==> src/rtl/sync_start_scheduler.sv <==
// Row-rate gen_sync_start generator: sequences N frames of R rows with start/stop control.
// Define SYNC_SCHED_FRAME_GAP_EN to add cfg_frame_gap and the blanking GAP state between frames.
module sync_start_scheduler #(
   parameter int CNT_W = 16
) (
   input  logic             clk_20mhz,
   input  logic             rst_20mhz,
   input  logic             start_i,
   input  logic             stop_i,
   input  logic [CNT_W-1:0] cfg_line_period,
   input  logic [CNT_W-1:0] cfg_sync_width,
   input  logic [CNT_W-1:0] cfg_rows,
   input  logic [CNT_W-1:0] cfg_frames,
`ifdef SYNC_SCHED_FRAME_GAP_EN
   input  logic [CNT_W-1:0] cfg_frame_gap,
`endif
   output logic             gen_sync_start,
   output logic [31:0]      active_repeat_count_o,
   output logic [CNT_W-1:0] frame_cnt_o,
   output logic             busy_o,
   output logic             frame_done_o,
   output logic             seq_done_o,
   output logic             cfg_err_o
);

   typedef enum logic [1:0] {
      ST_IDLE,
      ST_LINE,
`ifdef SYNC_SCHED_FRAME_GAP_EN
      ST_GAP,
`endif
      ST_DONE
   } state_t;

   localparam logic [CNT_W-1:0] ONE = CNT_W'(1);

   state_t           state_q, state_d;
   logic [CNT_W-1:0] line_cnt_q, line_cnt_d;
   logic [CNT_W-1:0] row_q, row_d;
   logic [CNT_W-1:0] frame_q, frame_d;
   logic             stop_pend_q, stop_pend_d;

   logic [CNT_W-1:0] period_q, period_d;
   logic [CNT_W-1:0] width_q, width_d;
   logic [CNT_W-1:0] rows_q, rows_d;
   logic [CNT_W-1:0] frames_q, frames_d;
`ifdef SYNC_SCHED_FRAME_GAP_EN
   logic [CNT_W-1:0] gap_q, gap_d;
   logic [CNT_W-1:0] gap_cnt_q, gap_cnt_d;
`endif

   logic             cfg_legal;
   logic             stop_now;
   logic             line_end;
   logic             last_row;
   logic             last_frame;
   logic             cfg_err_d;
   logic [CNT_W-1:0] row_out_q, row_out_d;

   // Legality is judged on the values being latched, so the error lands one cycle after start.
   assign cfg_legal = (cfg_line_period >= CNT_W'(2)) &&
                      (cfg_sync_width != '0) &&
                      (cfg_sync_width < cfg_line_period) &&
                      (cfg_rows != '0);

   assign stop_now   = stop_pend_q | stop_i;
   assign line_end   = (line_cnt_q == period_q - ONE);
   assign last_row   = (row_q == rows_q - ONE);
   assign last_frame = (frames_q != '0) && (frame_q == frames_q - ONE);

   // NOTE: every signal gets its hold value before the case so no path leaves it unassigned (no latches).
   always_comb begin
      state_d     = state_q;
      line_cnt_d  = line_cnt_q;
      row_d       = row_q;
      frame_d     = frame_q;
      stop_pend_d = stop_pend_q;
      period_d    = period_q;
      width_d     = width_q;
      rows_d      = rows_q;
      frames_d    = frames_q;
`ifdef SYNC_SCHED_FRAME_GAP_EN
      gap_d       = gap_q;
      gap_cnt_d   = gap_cnt_q;
`endif
      cfg_err_d   = 1'b0;

      case (state_q)
         ST_IDLE: begin
            stop_pend_d = 1'b0;
            if (start_i && !stop_i) begin
               period_d = cfg_line_period;
               width_d  = cfg_sync_width;
               rows_d   = cfg_rows;
               frames_d = cfg_frames;
`ifdef SYNC_SCHED_FRAME_GAP_EN
               gap_d    = cfg_frame_gap;
`endif
               if (cfg_legal) begin
                  state_d    = ST_LINE;
                  line_cnt_d = '0;
                  row_d      = '0;
                  frame_d    = '0;
               end else begin
                  cfg_err_d = 1'b1;
               end
            end
         end

         ST_LINE: begin
            if (stop_i) stop_pend_d = 1'b1;
            if (!line_end) begin
               line_cnt_d = line_cnt_q + ONE;
            end else if (stop_now) begin
               state_d = ST_DONE;
            end else if (!last_row) begin
               row_d      = row_q + ONE;
               line_cnt_d = '0;
            end else if (last_frame) begin
               state_d = ST_DONE;
            end else begin
               row_d      = '0;
               frame_d    = frame_q + ONE;
               line_cnt_d = '0;
`ifdef SYNC_SCHED_FRAME_GAP_EN
               if (gap_q != '0) begin
                  state_d   = ST_GAP;
                  gap_cnt_d = '0;
               end
`endif
            end
         end

`ifdef SYNC_SCHED_FRAME_GAP_EN
         ST_GAP: begin
            if (stop_i) stop_pend_d = 1'b1;
            if (gap_cnt_q == gap_q - ONE) begin
               state_d    = stop_now ? ST_DONE : ST_LINE;
               line_cnt_d = '0;
            end else begin
               gap_cnt_d = gap_cnt_q + ONE;
            end
         end
`endif

         ST_DONE: begin
            state_d     = ST_IDLE;
            stop_pend_d = 1'b0;
         end

         default: state_d = ST_IDLE;
      endcase
   end

   // The row output only moves when a line starts, so it rises together with gen_sync_start.
   assign row_out_d = (state_d == ST_LINE) ? row_d : row_out_q;

   // NOTE: sequential state uses non-blocking assignments so every flop samples pre-edge values.
   always_ff @(posedge clk_20mhz) begin
      if (rst_20mhz) begin
         state_q     <= ST_IDLE;
         line_cnt_q  <= '0;
         row_q       <= '0;
         frame_q     <= '0;
         stop_pend_q <= 1'b0;
         period_q    <= '0;
         width_q     <= '0;
         rows_q      <= '0;
         frames_q    <= '0;
`ifdef SYNC_SCHED_FRAME_GAP_EN
         gap_q       <= '0;
         gap_cnt_q   <= '0;
`endif
      end else begin
         state_q     <= state_d;
         line_cnt_q  <= line_cnt_d;
         row_q       <= row_d;
         frame_q     <= frame_d;
         stop_pend_q <= stop_pend_d;
         period_q    <= period_d;
         width_q     <= width_d;
         rows_q      <= rows_d;
         frames_q    <= frames_d;
`ifdef SYNC_SCHED_FRAME_GAP_EN
         gap_q       <= gap_d;
         gap_cnt_q   <= gap_cnt_d;
`endif
      end
   end

   // Outputs are flops loaded from next-state values, so they line up with the state they describe.
   always_ff @(posedge clk_20mhz) begin
      if (rst_20mhz) begin
         gen_sync_start        <= 1'b0;
         active_repeat_count_o <= '0;
         row_out_q             <= '0;
         frame_cnt_o           <= '0;
         busy_o                <= 1'b0;
         frame_done_o          <= 1'b0;
         seq_done_o            <= 1'b0;
         cfg_err_o             <= 1'b0;
      end else begin
         gen_sync_start        <= (state_d == ST_LINE) && (line_cnt_d < width_d);
         active_repeat_count_o <= 32'(row_out_d);
         row_out_q             <= row_out_d;
         frame_cnt_o           <= frame_d;
         busy_o                <= (state_d != ST_IDLE);
         frame_done_o          <= (state_d == ST_LINE) &&
                                  (line_cnt_d == period_d - ONE) &&
                                  (row_d == rows_d - ONE);
         seq_done_o            <= (state_d == ST_DONE);
         cfg_err_o             <= cfg_err_d;
      end
   end

endmodule
==> config.mk <==
export PLATFORM = asap7
export DESIGN_NAME = sync_start_scheduler
export DESIGN_NICKNAME = d
export VERILOG_FILES = /design/src/rtl/sync_start_scheduler.sv
export SDC_FILE = /design/constraint.sdc
export NUM_CORES = 1
export LEC_CHECK = 0
export BUFFER_PORTS_ARGS = -buffer_cell BUFx2_ASAP7_75t_R
export CORE_ASPECT_RATIO = 1.75
export CORE_UTILIZATION = 55
export CORNER = TC
export DETAILED_ROUTE_END_ITERATION = 8
export MAX_ROUTING_LAYER = M5
export PLACE_DENSITY_LB_ADDON = 0.25
export SYNTH_ARGS = -nofsm -noshare
export SYNTH_HDL_FRONTEND = slang
export SYNTH_SLANG_ARGS = --single-unit
==> constraint.sdc <==
# times in ps, capacitances in fF
create_clock -name clk_20mhz -period 530 [get_ports clk_20mhz]
set_input_delay 53 -clock clk_20mhz [delete_from_list [all_inputs] [get_ports clk_20mhz]]
set_output_delay 53 -clock clk_20mhz [all_outputs]
set_load 3 [all_outputs]
==> run_results.csv, run 1 <==
group,metric,value,unit
outcome,status,"finished, violations left",
outcome,violations,"negative setup slack",
cts,cts.clk_slew.worst_paths,13,ps
timing,finalHoldViolations,0,
worst_setup_path,start_kind,"flop",
global_routing,gr-usage-m3,32.93,%
floorplanning,ioPinCount,121,
place,gp_congestion,0.7254,
worst_setup_path,cp_data_arrival_time,644,ps
global_routing,m4_usage,2.457,%
synthesis,synth-main-ff-cell,"DFFHQNx1",
place,portBuffers,104,
detailed_routing,routed_wl,3839,µm
cts,cts_buffers,17,
worst_setup_path,worstSetupPathType,"reg -> reg",
synthesis,synth-simple-area-share,31.06,%
timing,worst_pin_slew,160.5,ps
detailed_routing,drtIter0Drc,260,
floorplanning,die_height,23.83,µm
floorplanning,row_count,80,
detailed_routing,wl_per_cell,2.268,µm
worst_setup_path,critPathMaxStageDelay,66,ps
synthesis,syn_area_per_cell,0.1249,µm²
floorplanning,core,268.3,µm²
synthesis,synth_cell_type_count,43,
synthesis,synthXorXnorAreaFrac,13.64,%
timing,final.min_clock_period,580.2,ps
worst_setup_path,path_max_fanout,6,
synthesis,async_reset_ff_share,0,%
min_path,min_path_cells,2,
final_layout,final_common_cell,"BUFx3",
global_routing,grt_pass1_wl,5857,µm
worst_setup_path,reg2reg_slack,-50,ps
floorplanning,start_util,55.83,%
synthesis,synth_fa_ha_area_share,0.7886,%
timing,maxSlewHeadroom,49.85,%
cts,cts-root-buf,"BUFx8",
floorplanning,die_w,14.47,µm
cts,clk_path_buf_depth,2,
global_routing,grt.busiest_layer,"M3",
place,place_hpwl,3087,µm
detailed_routing,viasPerCell,7.178,
detailed_routing,drc_errors,0,
global_routing,grt_pass1_vias,11540,
worst_setup_path,reg2regPathDepth,15,
synthesis,synth_area,149.8,µm²
worst_setup_path,cpMostUsedCell,"AND5x2",
final_layout,drive_gt1_share,49.38,%
worst_setup_path,required,594,ps
synthesis,synthesis.instances,1199,
timing,rsz0062_at_grt,"yes",
worst_setup_path,end_kind,"flop",
worst_setup_path,slowest_stage,"DFFHQNx1",
min_path,min_from,"cfg_frames[5]",
final_layout,num_antenna_cells,0,
flow_run,cap_violations,0,
synthesis,synth_compound_area_share,21.19,%
final_layout,finalNetCount,1588,
global_routing,overflow,0,
global_routing,grt_max_degree,61,
pwr,vdd_drop_max,0.002671,V
timing,post-route-period-util,109.5,%
synthesis,ys_warn_count,1,
detailed_routing,ant_nets,0,
worst_setup_path,r2r_start,"rows_q[4]",
synthesis,synth_comb_area_leader,"simple AND/OR/NAND/NOR gates",
global_routing,use_m2,25.06,%
min_path,hold_path_class,"in -> reg",
pwr,pwr_density_cell,5727,mW/mm²
timing,clock_skew,6.846,ps
cts,htreeDepth,4,
timing,fin_setup_tns,-258.9,ps
final_layout,final_cell_area,188.9,µm²
synthesis,synth_top_area_share,26.29,%
synthesis,synth_top_area_cell,"DFFHQNx1",
detailed_routing,dr.pass1.iters,4,
timing,setup_violations,9,
cts,cts_tree,"built",
pwr,leakagePower,191.5,nW
final_layout,syn_to_final_growth,26.12,%
cts,ctsHoldBuffers,0,
timing,drv_slew,0,
timing,fmax,1.723,GHz
synthesis,ys_ff_latch,135,
place,dpl_cell_area,179.6,µm²
synthesis,yosysSeqAreaShare,26.29,%
timing,finalWorstSetupSlack,-50.23,ps
global_routing,grt_usage,17.75,%
worst_setup_path,r2r-end,"frame_done_o",
min_path,min_to,"frames_q[5]",
worst_setup_path,path_cells,"AND5x2 > BUFx6f > AND5x2 > AOI211x1 > OR4x1 > OR4x2 > OAI22x1 > BUFx6f > NAND3x1 > OA211x2 > XNOR2x2 > OA21x2 > AND5x1 > AND5x1 > AND5x2",
cts,clk_latency,80,ps
synthesis,yosys-top-cells-area,"DFFHQNx1 (26%), XNOR2x2 (10%), NOR2x1 (5.8%), AND2x2 (4.4%), AO21x1 (4.3%)",
detailed_routing,dr_total_vias,12150,
final_layout,final_cell_mix,"BUFx3 (240), DFFHQNx1 (134), BUFx2 (104), NOR2x1 (99), INVx1 (98)",
floorplanning,die-area,344.9,µm²
cts,cts.sinks,135,
## registers in the layout (all words and copies together) (netlist names), 2 cells and up
register	flops
frame_cnt_o	16
frames_q	16
line_cnt_q	16
period_q	16
row_out_q	16
row_q	16
rows_q	16
width_q	16
state_q	2
## how the worst max path moves through the flow
stage                            from            to  slack (ps)  depth (start not counted)
after floorplan             rows_q[1]  frame_done_o         -49                         14
after global placement      rows_q[4]  frame_done_o         -45                         16
after detailed placement  frames_q[2]  frame_done_o         -53                         15
after CTS                   rows_q[3]  frame_done_o         -44                         15
after global routing      period_q[2]  frame_done_o         -57                         15
final                       rows_q[4]  frame_done_o         -50                         15
## cell families after synthesis
| kind of cell | Yosys count |
|---|---|
| compound gates | 264 |
| xor+xnor | 127 |
| fa+ha+maj | 9 |
| buf+inv | 178 |
| flops | 135 |
| other cells | 1 |
| simple gates | 485 |
## layer usage
metal	vias up	routed length, µm	share of wire, %
M1	4821	-	-
M2	6558	1237	32
M3	661	2191	57
M4	113	243	6.3
M5	0	166	4.3
M6	0	0	0
M7	-	0	0
## per-stage QoR
stage          utilization, %  instances   power, W  hold slack, ps  worst slack (ps)
5_1_grt                 70.41       1693   0.001105           2.282            -57.16
3_5_place_dp            66.94       1649  0.0006513           66.03            -53.20
4_1_cts                 70.18       1689   0.001081           2.187            -44.24
6_report                70.41       1693   0.001082           5.381            -50.23
2_1_floorplan               -       1214  0.0005708           63.42            -49.01
3_3_place_gp            66.94       1649  0.0006486           64.93            -44.90
## where the power goes
part | switching (W) | internal, W | leakage, nW
sequential | 0.00000946 | 0.000323 | 30.1
clock | 0.000153 | 0.000279 | 11.7
combinational | 0.000148 | 0.000168 | 150
total | 0.000311 | 0.000771 | 192
## worst max-delay path: cells and delay by family, from the launching register on
kind                      cells  cell delay (ps)
buffers and inverters         2               53
xor gates and xnor gates      1               30
AOI/OAI and AO/OA             4              105
and+or+nand+nor               8              307
DFF                           1               66
## cell usage after synthesis, drive strengths merged, types with 9 or more instances
| cell type | instances |
|---|---|
| AND5 | 21 |
| OA21 | 27 |
| NOR2 | 99 |
| NAND2 | 66 |
| MAJ | 9 |
| OA211 | 55 |
| OR3 | 46 |
| XNOR2 | 98 |
| OAI21 | 35 |
| XOR2 | 29 |
| AOI211 | 13 |
| AND3 | 51 |
| AOI21 | 13 |
| BUF | 79 |
| DFFHQN | 135 |
| INV | 99 |
| AND4 | 38 |
| AND2 | 75 |
| OA31 | 9 |
| OR4 | 31 |
| OR5 | 19 |
| OR2 | 28 |
| AO21 | 75 |
## what timing repair did
item                                    4_1_cts  5_1_grt
endpoints found under the setup margin        6        9
cloned                                        2        0
resized for setup                             6       10
setup buffers                                 6        4
pin swaps                                    10       10
## layout make-up
cell class | instances | area (µm²)
multi-input combinational | 886 | 100.3
fill | 1457 | 79.39
sequential | 135 | 39.38
timing repair buffer | 365 | 31.64
clock buffer | 22 | 6.707
tap | 160 | 4.666
inverter | 99 | 4.345
clock inverter | 10 | 1.137
tie | 16 | 0.6998
Power figures use the tool's default switching activity.
==> inputs of run 2 (changes only) <==
--- a/config.mk
+++ b/config.mk
@@ -6,7 +6,6 @@
 export NUM_CORES = 1
 export LEC_CHECK = 0
 export BUFFER_PORTS_ARGS = -buffer_cell BUFx2_ASAP7_75t_R
-export CORE_ASPECT_RATIO = 1.75
 export CORE_UTILIZATION = 55
 export CORNER = TC
 export DETAILED_ROUTE_END_ITERATION = 8
==> run_results.csv, run 2 (synthesis results as in run 1) <==
group,metric,value,unit
outcome,status,"finished, violations left",
outcome,violations,"negative setup slack",
min_path,min_path_cells,4,
min_path,min_from,"cfg_rows[15]",
timing,drv_slew,0,
worst_setup_path,crit_start,"period_q[2]",
detailed_routing,drtIter0Drc,328,
worst_setup_path,end_kind,"flop",
timing,maxSlewHeadroom,15.34,%
floorplanning,die_w,18.50,µm
detailed_routing,viasPerCell,7.440,
worst_setup_path,start_kind,"flop",
timing,post-route-period-util,109.5,%
detailed_routing,routed_wl,3661,µm
timing,rsz0062_at_grt,"yes",
cts,clk_latency,86,ps
floorplanning,die_height,18.50,µm
place,portBuffers,104,
detailed_routing,drc_errors,0,
detailed_routing,dr_total_vias,12440,
final_layout,nFillCells,1353,
floorplanning,start_util,56.13,%
final_layout,final_cell_mix,"BUFx3 (246), DFFHQNx1 (134), BUFx2 (119), NOR2x1 (99), INVx1 (98)",
flow_run,cap_violations,0,
final_layout,multi_input_area,100.6,µm²
pwr,pwr_density_cell,5435,mW/mm²
floorplanning,row_count,60,
global_routing,grt_pass1_vias,11480,
timing,finalHoldViolations,0,
min_path,hold_path_class,"in -> reg",
cts,cts.sinks,135,
pwr,power,0.001023,W
timing,whs,9.625,ps
place,dp.cells,1608,
global_routing,grt_usage,16.59,%
final_layout,syn_to_final_growth,25.67,%
timing,fmax,1.723,GHz
floorplanning,ioPinCount,121,
cts,cts_buffers,17,
final_layout,finalNetCount,1607,
floorplanning,die-area,342.3,µm²
global_routing,overflow,0,
detailed_routing,wl_per_cell,2.190,µm
place,dpl_cell_area,178.0,µm²
place,gp_congestion,0.6985,
cts,cts.clk_slew.worst_paths,17,ps
timing,clock_skew,7.007,ps
detailed_routing,ant_nets,0,
worst_setup_path,reg2regPathDepth,16,
global_routing,grt_pass1_wl,5642,µm
worst_setup_path,cp_data_arrival_time,651,ps
place,place_hpwl,2868,µm
timing,final.min_clock_period,580.5,ps
cts,cts_tree,"built",
final_layout,utilization,70.54,%
worst_setup_path,r2r_start,"period_q[2]",
final_layout,final_common_cell,"BUFx3",
timing,finalWorstSetupSlack,-50.52,ps
cts,clk_path_buf_depth,2,
cts,cts-root-buf,"BUFx4",
worst_setup_path,required,601,ps
pwr,leakagePower,191.7,nW
timing,worst_pin_slew,270.9,ps
cts,htreeDepth,4,
final_layout,register_area,39.38,µm²
pwr,vdd_drop_max,0.004251,V
worst_setup_path,path_max_fanout,7,
floorplanning,core,266.8,µm²
global_routing,grt_max_degree,61,
worst_setup_path,worstSetupPathType,"reg -> reg",
timing,setup_violations,5,
detailed_routing,dr.pass1.iters,4,
final_layout,final_cells,1672,
final_layout,final_cell_area,188.2,µm²
final_layout,num_antenna_cells,0,
final_layout,drive_gt1_share,49.94,%
-- run 2: changes by cell type in the layout (fill, tap and decap cells not counted), sizes merged --
cell / before / now
BUF: 387 / 409
INV: 108 / 105
AND4: 38 / 39
AND5: 22 / 21
-- run 2: area by class of cell --
type | instances | share of cell area, %
well taps | 120 | 1.859
tie cells | 16 | 0.3718
clock buffers | 25 | 3.037
repair buffers | 384 | 17.54
inverters | 99 | 2.308
flip-flops and latches | 135 | 20.92
clock inverters | 7 | 0.5035
multi-input cells | 886 | 53.46
-- run 2: report_power, final --
| group | total, W | internal (W) | switching [W] | leakage (nW) |
|---|---|---|---|---|
| combinational | 0.000316 | 0.000169 | 0.000147 | 152 |
| clock | 0.000376 | 0.000236 | 0.000140 | 9.63 |
| sequential | 0.000331 | 0.000321 | 0.00000926 | 30.1 |
| total | 0.00102 | 0.000726 | 0.000296 | 192 |
-- run 2: routing by layer --
layer	share of wire [%]	wire length [µm]	track usage (%)
M7	0	0	-
M6	0	0	-
M5	2.4	87	2.474
M4	8.9	327	2.441
M3	52	1892	27.72
M2	37	1353	28.73
-- run 2: repair_timing --
action	in CTS	in global routing
hold buffers	14	0
resized for setup	11	4
setup endpoints to repair	7	11
pin swaps	22	12
hold endpoints to repair	14	0
cloned	0	1
setup buffers	11	6
-- run 2: per-stage QoR --
step,setup WS (ps),TNS [ps]
final,-50.52,-125.5
after global routing,-60.27,-190.1
after CTS,-47.18,-111.9
after detailed placement,-76.89,-293.5
after global placement,-68.72,-255.4
after floorplan,-49.01,-120.6
-- run 2: path summary, 6_finish.rpt --
| kind | endpoint | slack (ps) |
|---|---|---|
| worst min register to register | stop_pend_q | 66 |
| worst max register to register | frame_done_o | -51 |
| worst max-delay path | frame_done_o | -51 |
| worst min-delay path | rows_q[15] | 10 |
-- run 2: worst max-delay path, cell delays in order, from the launching register on --
cell	delay, ps
DFFHQNx1	58
AND5x2	58
BUFx6f	26
AND3x1	26
XNOR2x2	36
OA211x2	37
AND5x2	41
BUFx3	28
NAND2x2	15
BUFx6f	22
OAI21x1	9
OA211x2	40
AO21x1	29
XNOR2x2	31
AND4x1	30
AND4x1	33
AND5x2	41
==> inputs of run 3 (changes only) <==
--- a/config.mk
+++ b/config.mk
@@ -8,7 +8,9 @@
 export BUFFER_PORTS_ARGS = -buffer_cell BUFx2_ASAP7_75t_R
 export CORE_UTILIZATION = 55
 export CORNER = TC
+export CTS_CLUSTER_SIZE = 12
 export DETAILED_ROUTE_END_ITERATION = 8
+export GPL_TIMING_DRIVEN = 0
 export MAX_ROUTING_LAYER = M5
 export PLACE_DENSITY_LB_ADDON = 0.25
 export SYNTH_ARGS = -nofsm -noshare
==> run_results.csv, run 3 (synthesis results as in run 1) <==
group,metric,value,unit
pwr,leakagePower,161.5,nW
global_routing,grt_pass1_vias,10610,
timing,setup_violations,8,
detailed_routing,drtIter0Drc,248,
cts,cts-root-buf,"BUFx4",
cts,cts.sinks,135,
worst_setup_path,start_kind,"flop",
timing,maxSlewHeadroom,73.23,%
final_layout,final_cells,1526,
timing,drv_slew,0,
pwr,combPwrFrac,29.5,%
detailed_routing,drc_errors,0,
floorplanning,start_util,56.13,%
global_routing,grt_usage,16.34,%
pwr,pwr_density_cell,5621,mW/mm²
worst_setup_path,worstSetupPathType,"reg -> reg",
pwr,vdd_drop_max,0.004630,V
detailed_routing,ant_nets,0,
place,dpl_cell_area,161.8,µm²
floorplanning,row_count,60,
timing,fmax,1.656,GHz
place,dp_slack,-100.6,ps
detailed_routing,routed_wl,3645,µm
detailed_routing,wl_per_cell,2.389,µm
worst_setup_path,path_max_fanout,6,
place,place_hpwl,2845,µm
pwr,internal_power,0.0006853,W
final_layout,drive_gt1_share,45.23,%
final_layout,final_common_cell,"BUFx2",
flow_run,cap_violations,0,
min_path,hold_path_class,"in -> reg",
final_layout,final_cell_area,173.4,µm²
timing,post-route-period-util,114.0,%
worst_setup_path,end_kind,"flop",
worst_setup_path,required,601,ps
floorplanning,core,266.8,µm²
final_layout,num_antenna_cells,0,
timing,finalWorstSetupSlack,-73.97,ps
timing,worst_pin_slew,85.66,ps
pwr,switching_share,29.68,%
global_routing,grt_pass1_wl,5461,µm
floorplanning,ioPinCount,121,
cts,cts_tree,"built",
final_layout,finalNetCount,1461,
detailed_routing,dr.pass1.iters,4,
cts,cts.clk_slew.worst_paths,16,ps
final_layout,syn_to_final_growth,15.80,%
outcome,violations,"negative setup slack",
floorplanning,die_w,18.50,µm
timing,clock_skew,7.454,ps
floorplanning,die-area,342.3,µm²
pwr,clkPwrFrac,36.3,%
worst_setup_path,cp_data_arrival_time,675,ps
cts,clk_path_buf_depth,2,
cts,htreeDepth,4,
outcome,status,"finished, violations left",
place,portBuffers,103,
detailed_routing,dr_total_vias,11900,
place,dp.cells,1437,
detailed_routing,viasPerCell,7.796,
final_layout,utilization,65.00,%
pwr,seqPwrFrac,34.2,%
timing,finalHoldViolations,0,
final_layout,nFillCells,1407,
timing,rsz0062_at_grt,"yes",
pwr,switching_power,0.0002893,W
global_routing,overflow,0,
place,gp_congestion,0.6589,
cts,cts_buffers,17,
cts,clk_latency,87,ps
final_layout,final_cell_mix,"BUFx2 (179), DFFHQNx1 (130), NOR2x1 (99), INVx1 (98), XNOR2x2 (94)",
global_routing,grt_max_degree,17,
floorplanning,die_height,18.50,µm
timing,final.min_clock_period,604.0,ps
run 3: changes by cell type in the layout (fill, tap and decap cells not counted), moves of 2 or more:
cell and delta:
AND4x1 -2, DFFHQNx2 +4, DFFHQNx1 -4, BUFx2 +60, BUFx3 -199, BUFx6f -7, INVx5 +3, AND3x1 -2
run 3: critical path: stages (launching register included):
cell and delay [ps]:
DFFHQNx1 54, BUFx6f 21, AND4x2 45, AND5x1 44
XNOR2x2 39, OR4x1 33, OR4x1 43, BUFx6f 25
OAI22x1 35, BUFx6f 30, OA21x2 23, OA31x2 34
XNOR2x2 27, OA21x2 21, AND5x1 37, AND5x1 39
AND5x2 34
run 3: layout make-up:
cell class,instances,area [µm²],share of cell area (%)
Sequential cell,135,39.44,22.74
Inverter,99,4.345,2.505
Clock buffer,23,5.205,3.001
Tie cell,16,0.6998,0.4035
Tap cell,120,3.499,2.018
Buffer,78,6.430,3.707
Clock inverter,9,0.8602,0.4960
Timing Repair Buffer,161,12.60,7.264
Multi-Input combinational cell,885,100.4,57.86
run 3: per-layer routing:
| metal | up-vias | track usage (%) | wire, µm |
|---|---|---|---|
| M7 | - | - | 0 |
| M6 | 0 | - | 0 |
| M5 | 0 | 2.709 | 95 |
| M4 | 108 | 2.749 | 352 |
| M3 | 766 | 26.68 | 1840 |
| M2 | 6457 | 28.49 | 1357 |
| M1 | 4565 | - | - |
run 3: path summary, 6_finish.rpt:
check,from,to,slack (ps),cells past startpoint
setup / recovery,rows_q[2],frame_done_o,-74,16
hold / removal,cfg_sync_width[4],width_q[4],12,4
setup reg to reg,rows_q[2],frame_done_o,-74,16
hold reg to reg,stop_pend_q,stop_pend_q,66,2
run 3: power by group through the flow:
stage               clock [W]  combinational (W)  sequential (W)
floorplan                   0           0.000229        0.000342
global placement            0           0.000269        0.000344
detailed placement          0           0.000270        0.000345
CTS                  0.000355           0.000284        0.000334
global route         0.000364           0.000297        0.000334
finish               0.000354           0.000287        0.000334
run 3: what timing repair did:
action	4_1_cts	5_1_grt
pin swaps	19	11
setup buffers	35	8
hold endpoints to repair	14	0
hold buffers	14	0
setup endpoints to repair	30	19
gates cloned	1	0
resized for setup	22	9
run 3: per-stage QoR:
step | power (W) | setup TNS (ps) | hold WS [ps]
after floorplan | 0.0005708 | -120.6 | 63.42
final | 0.0009748 | -262.0 | 11.64
after detailed placement | 0.0006149 | -984.2 | 65.71
after CTS | 0.0009727 | -224.5 | 9.476
after global routing | 0.0009951 | -345.7 | 8.248
after global placement | 0.0006129 | -937.6 | 65.05
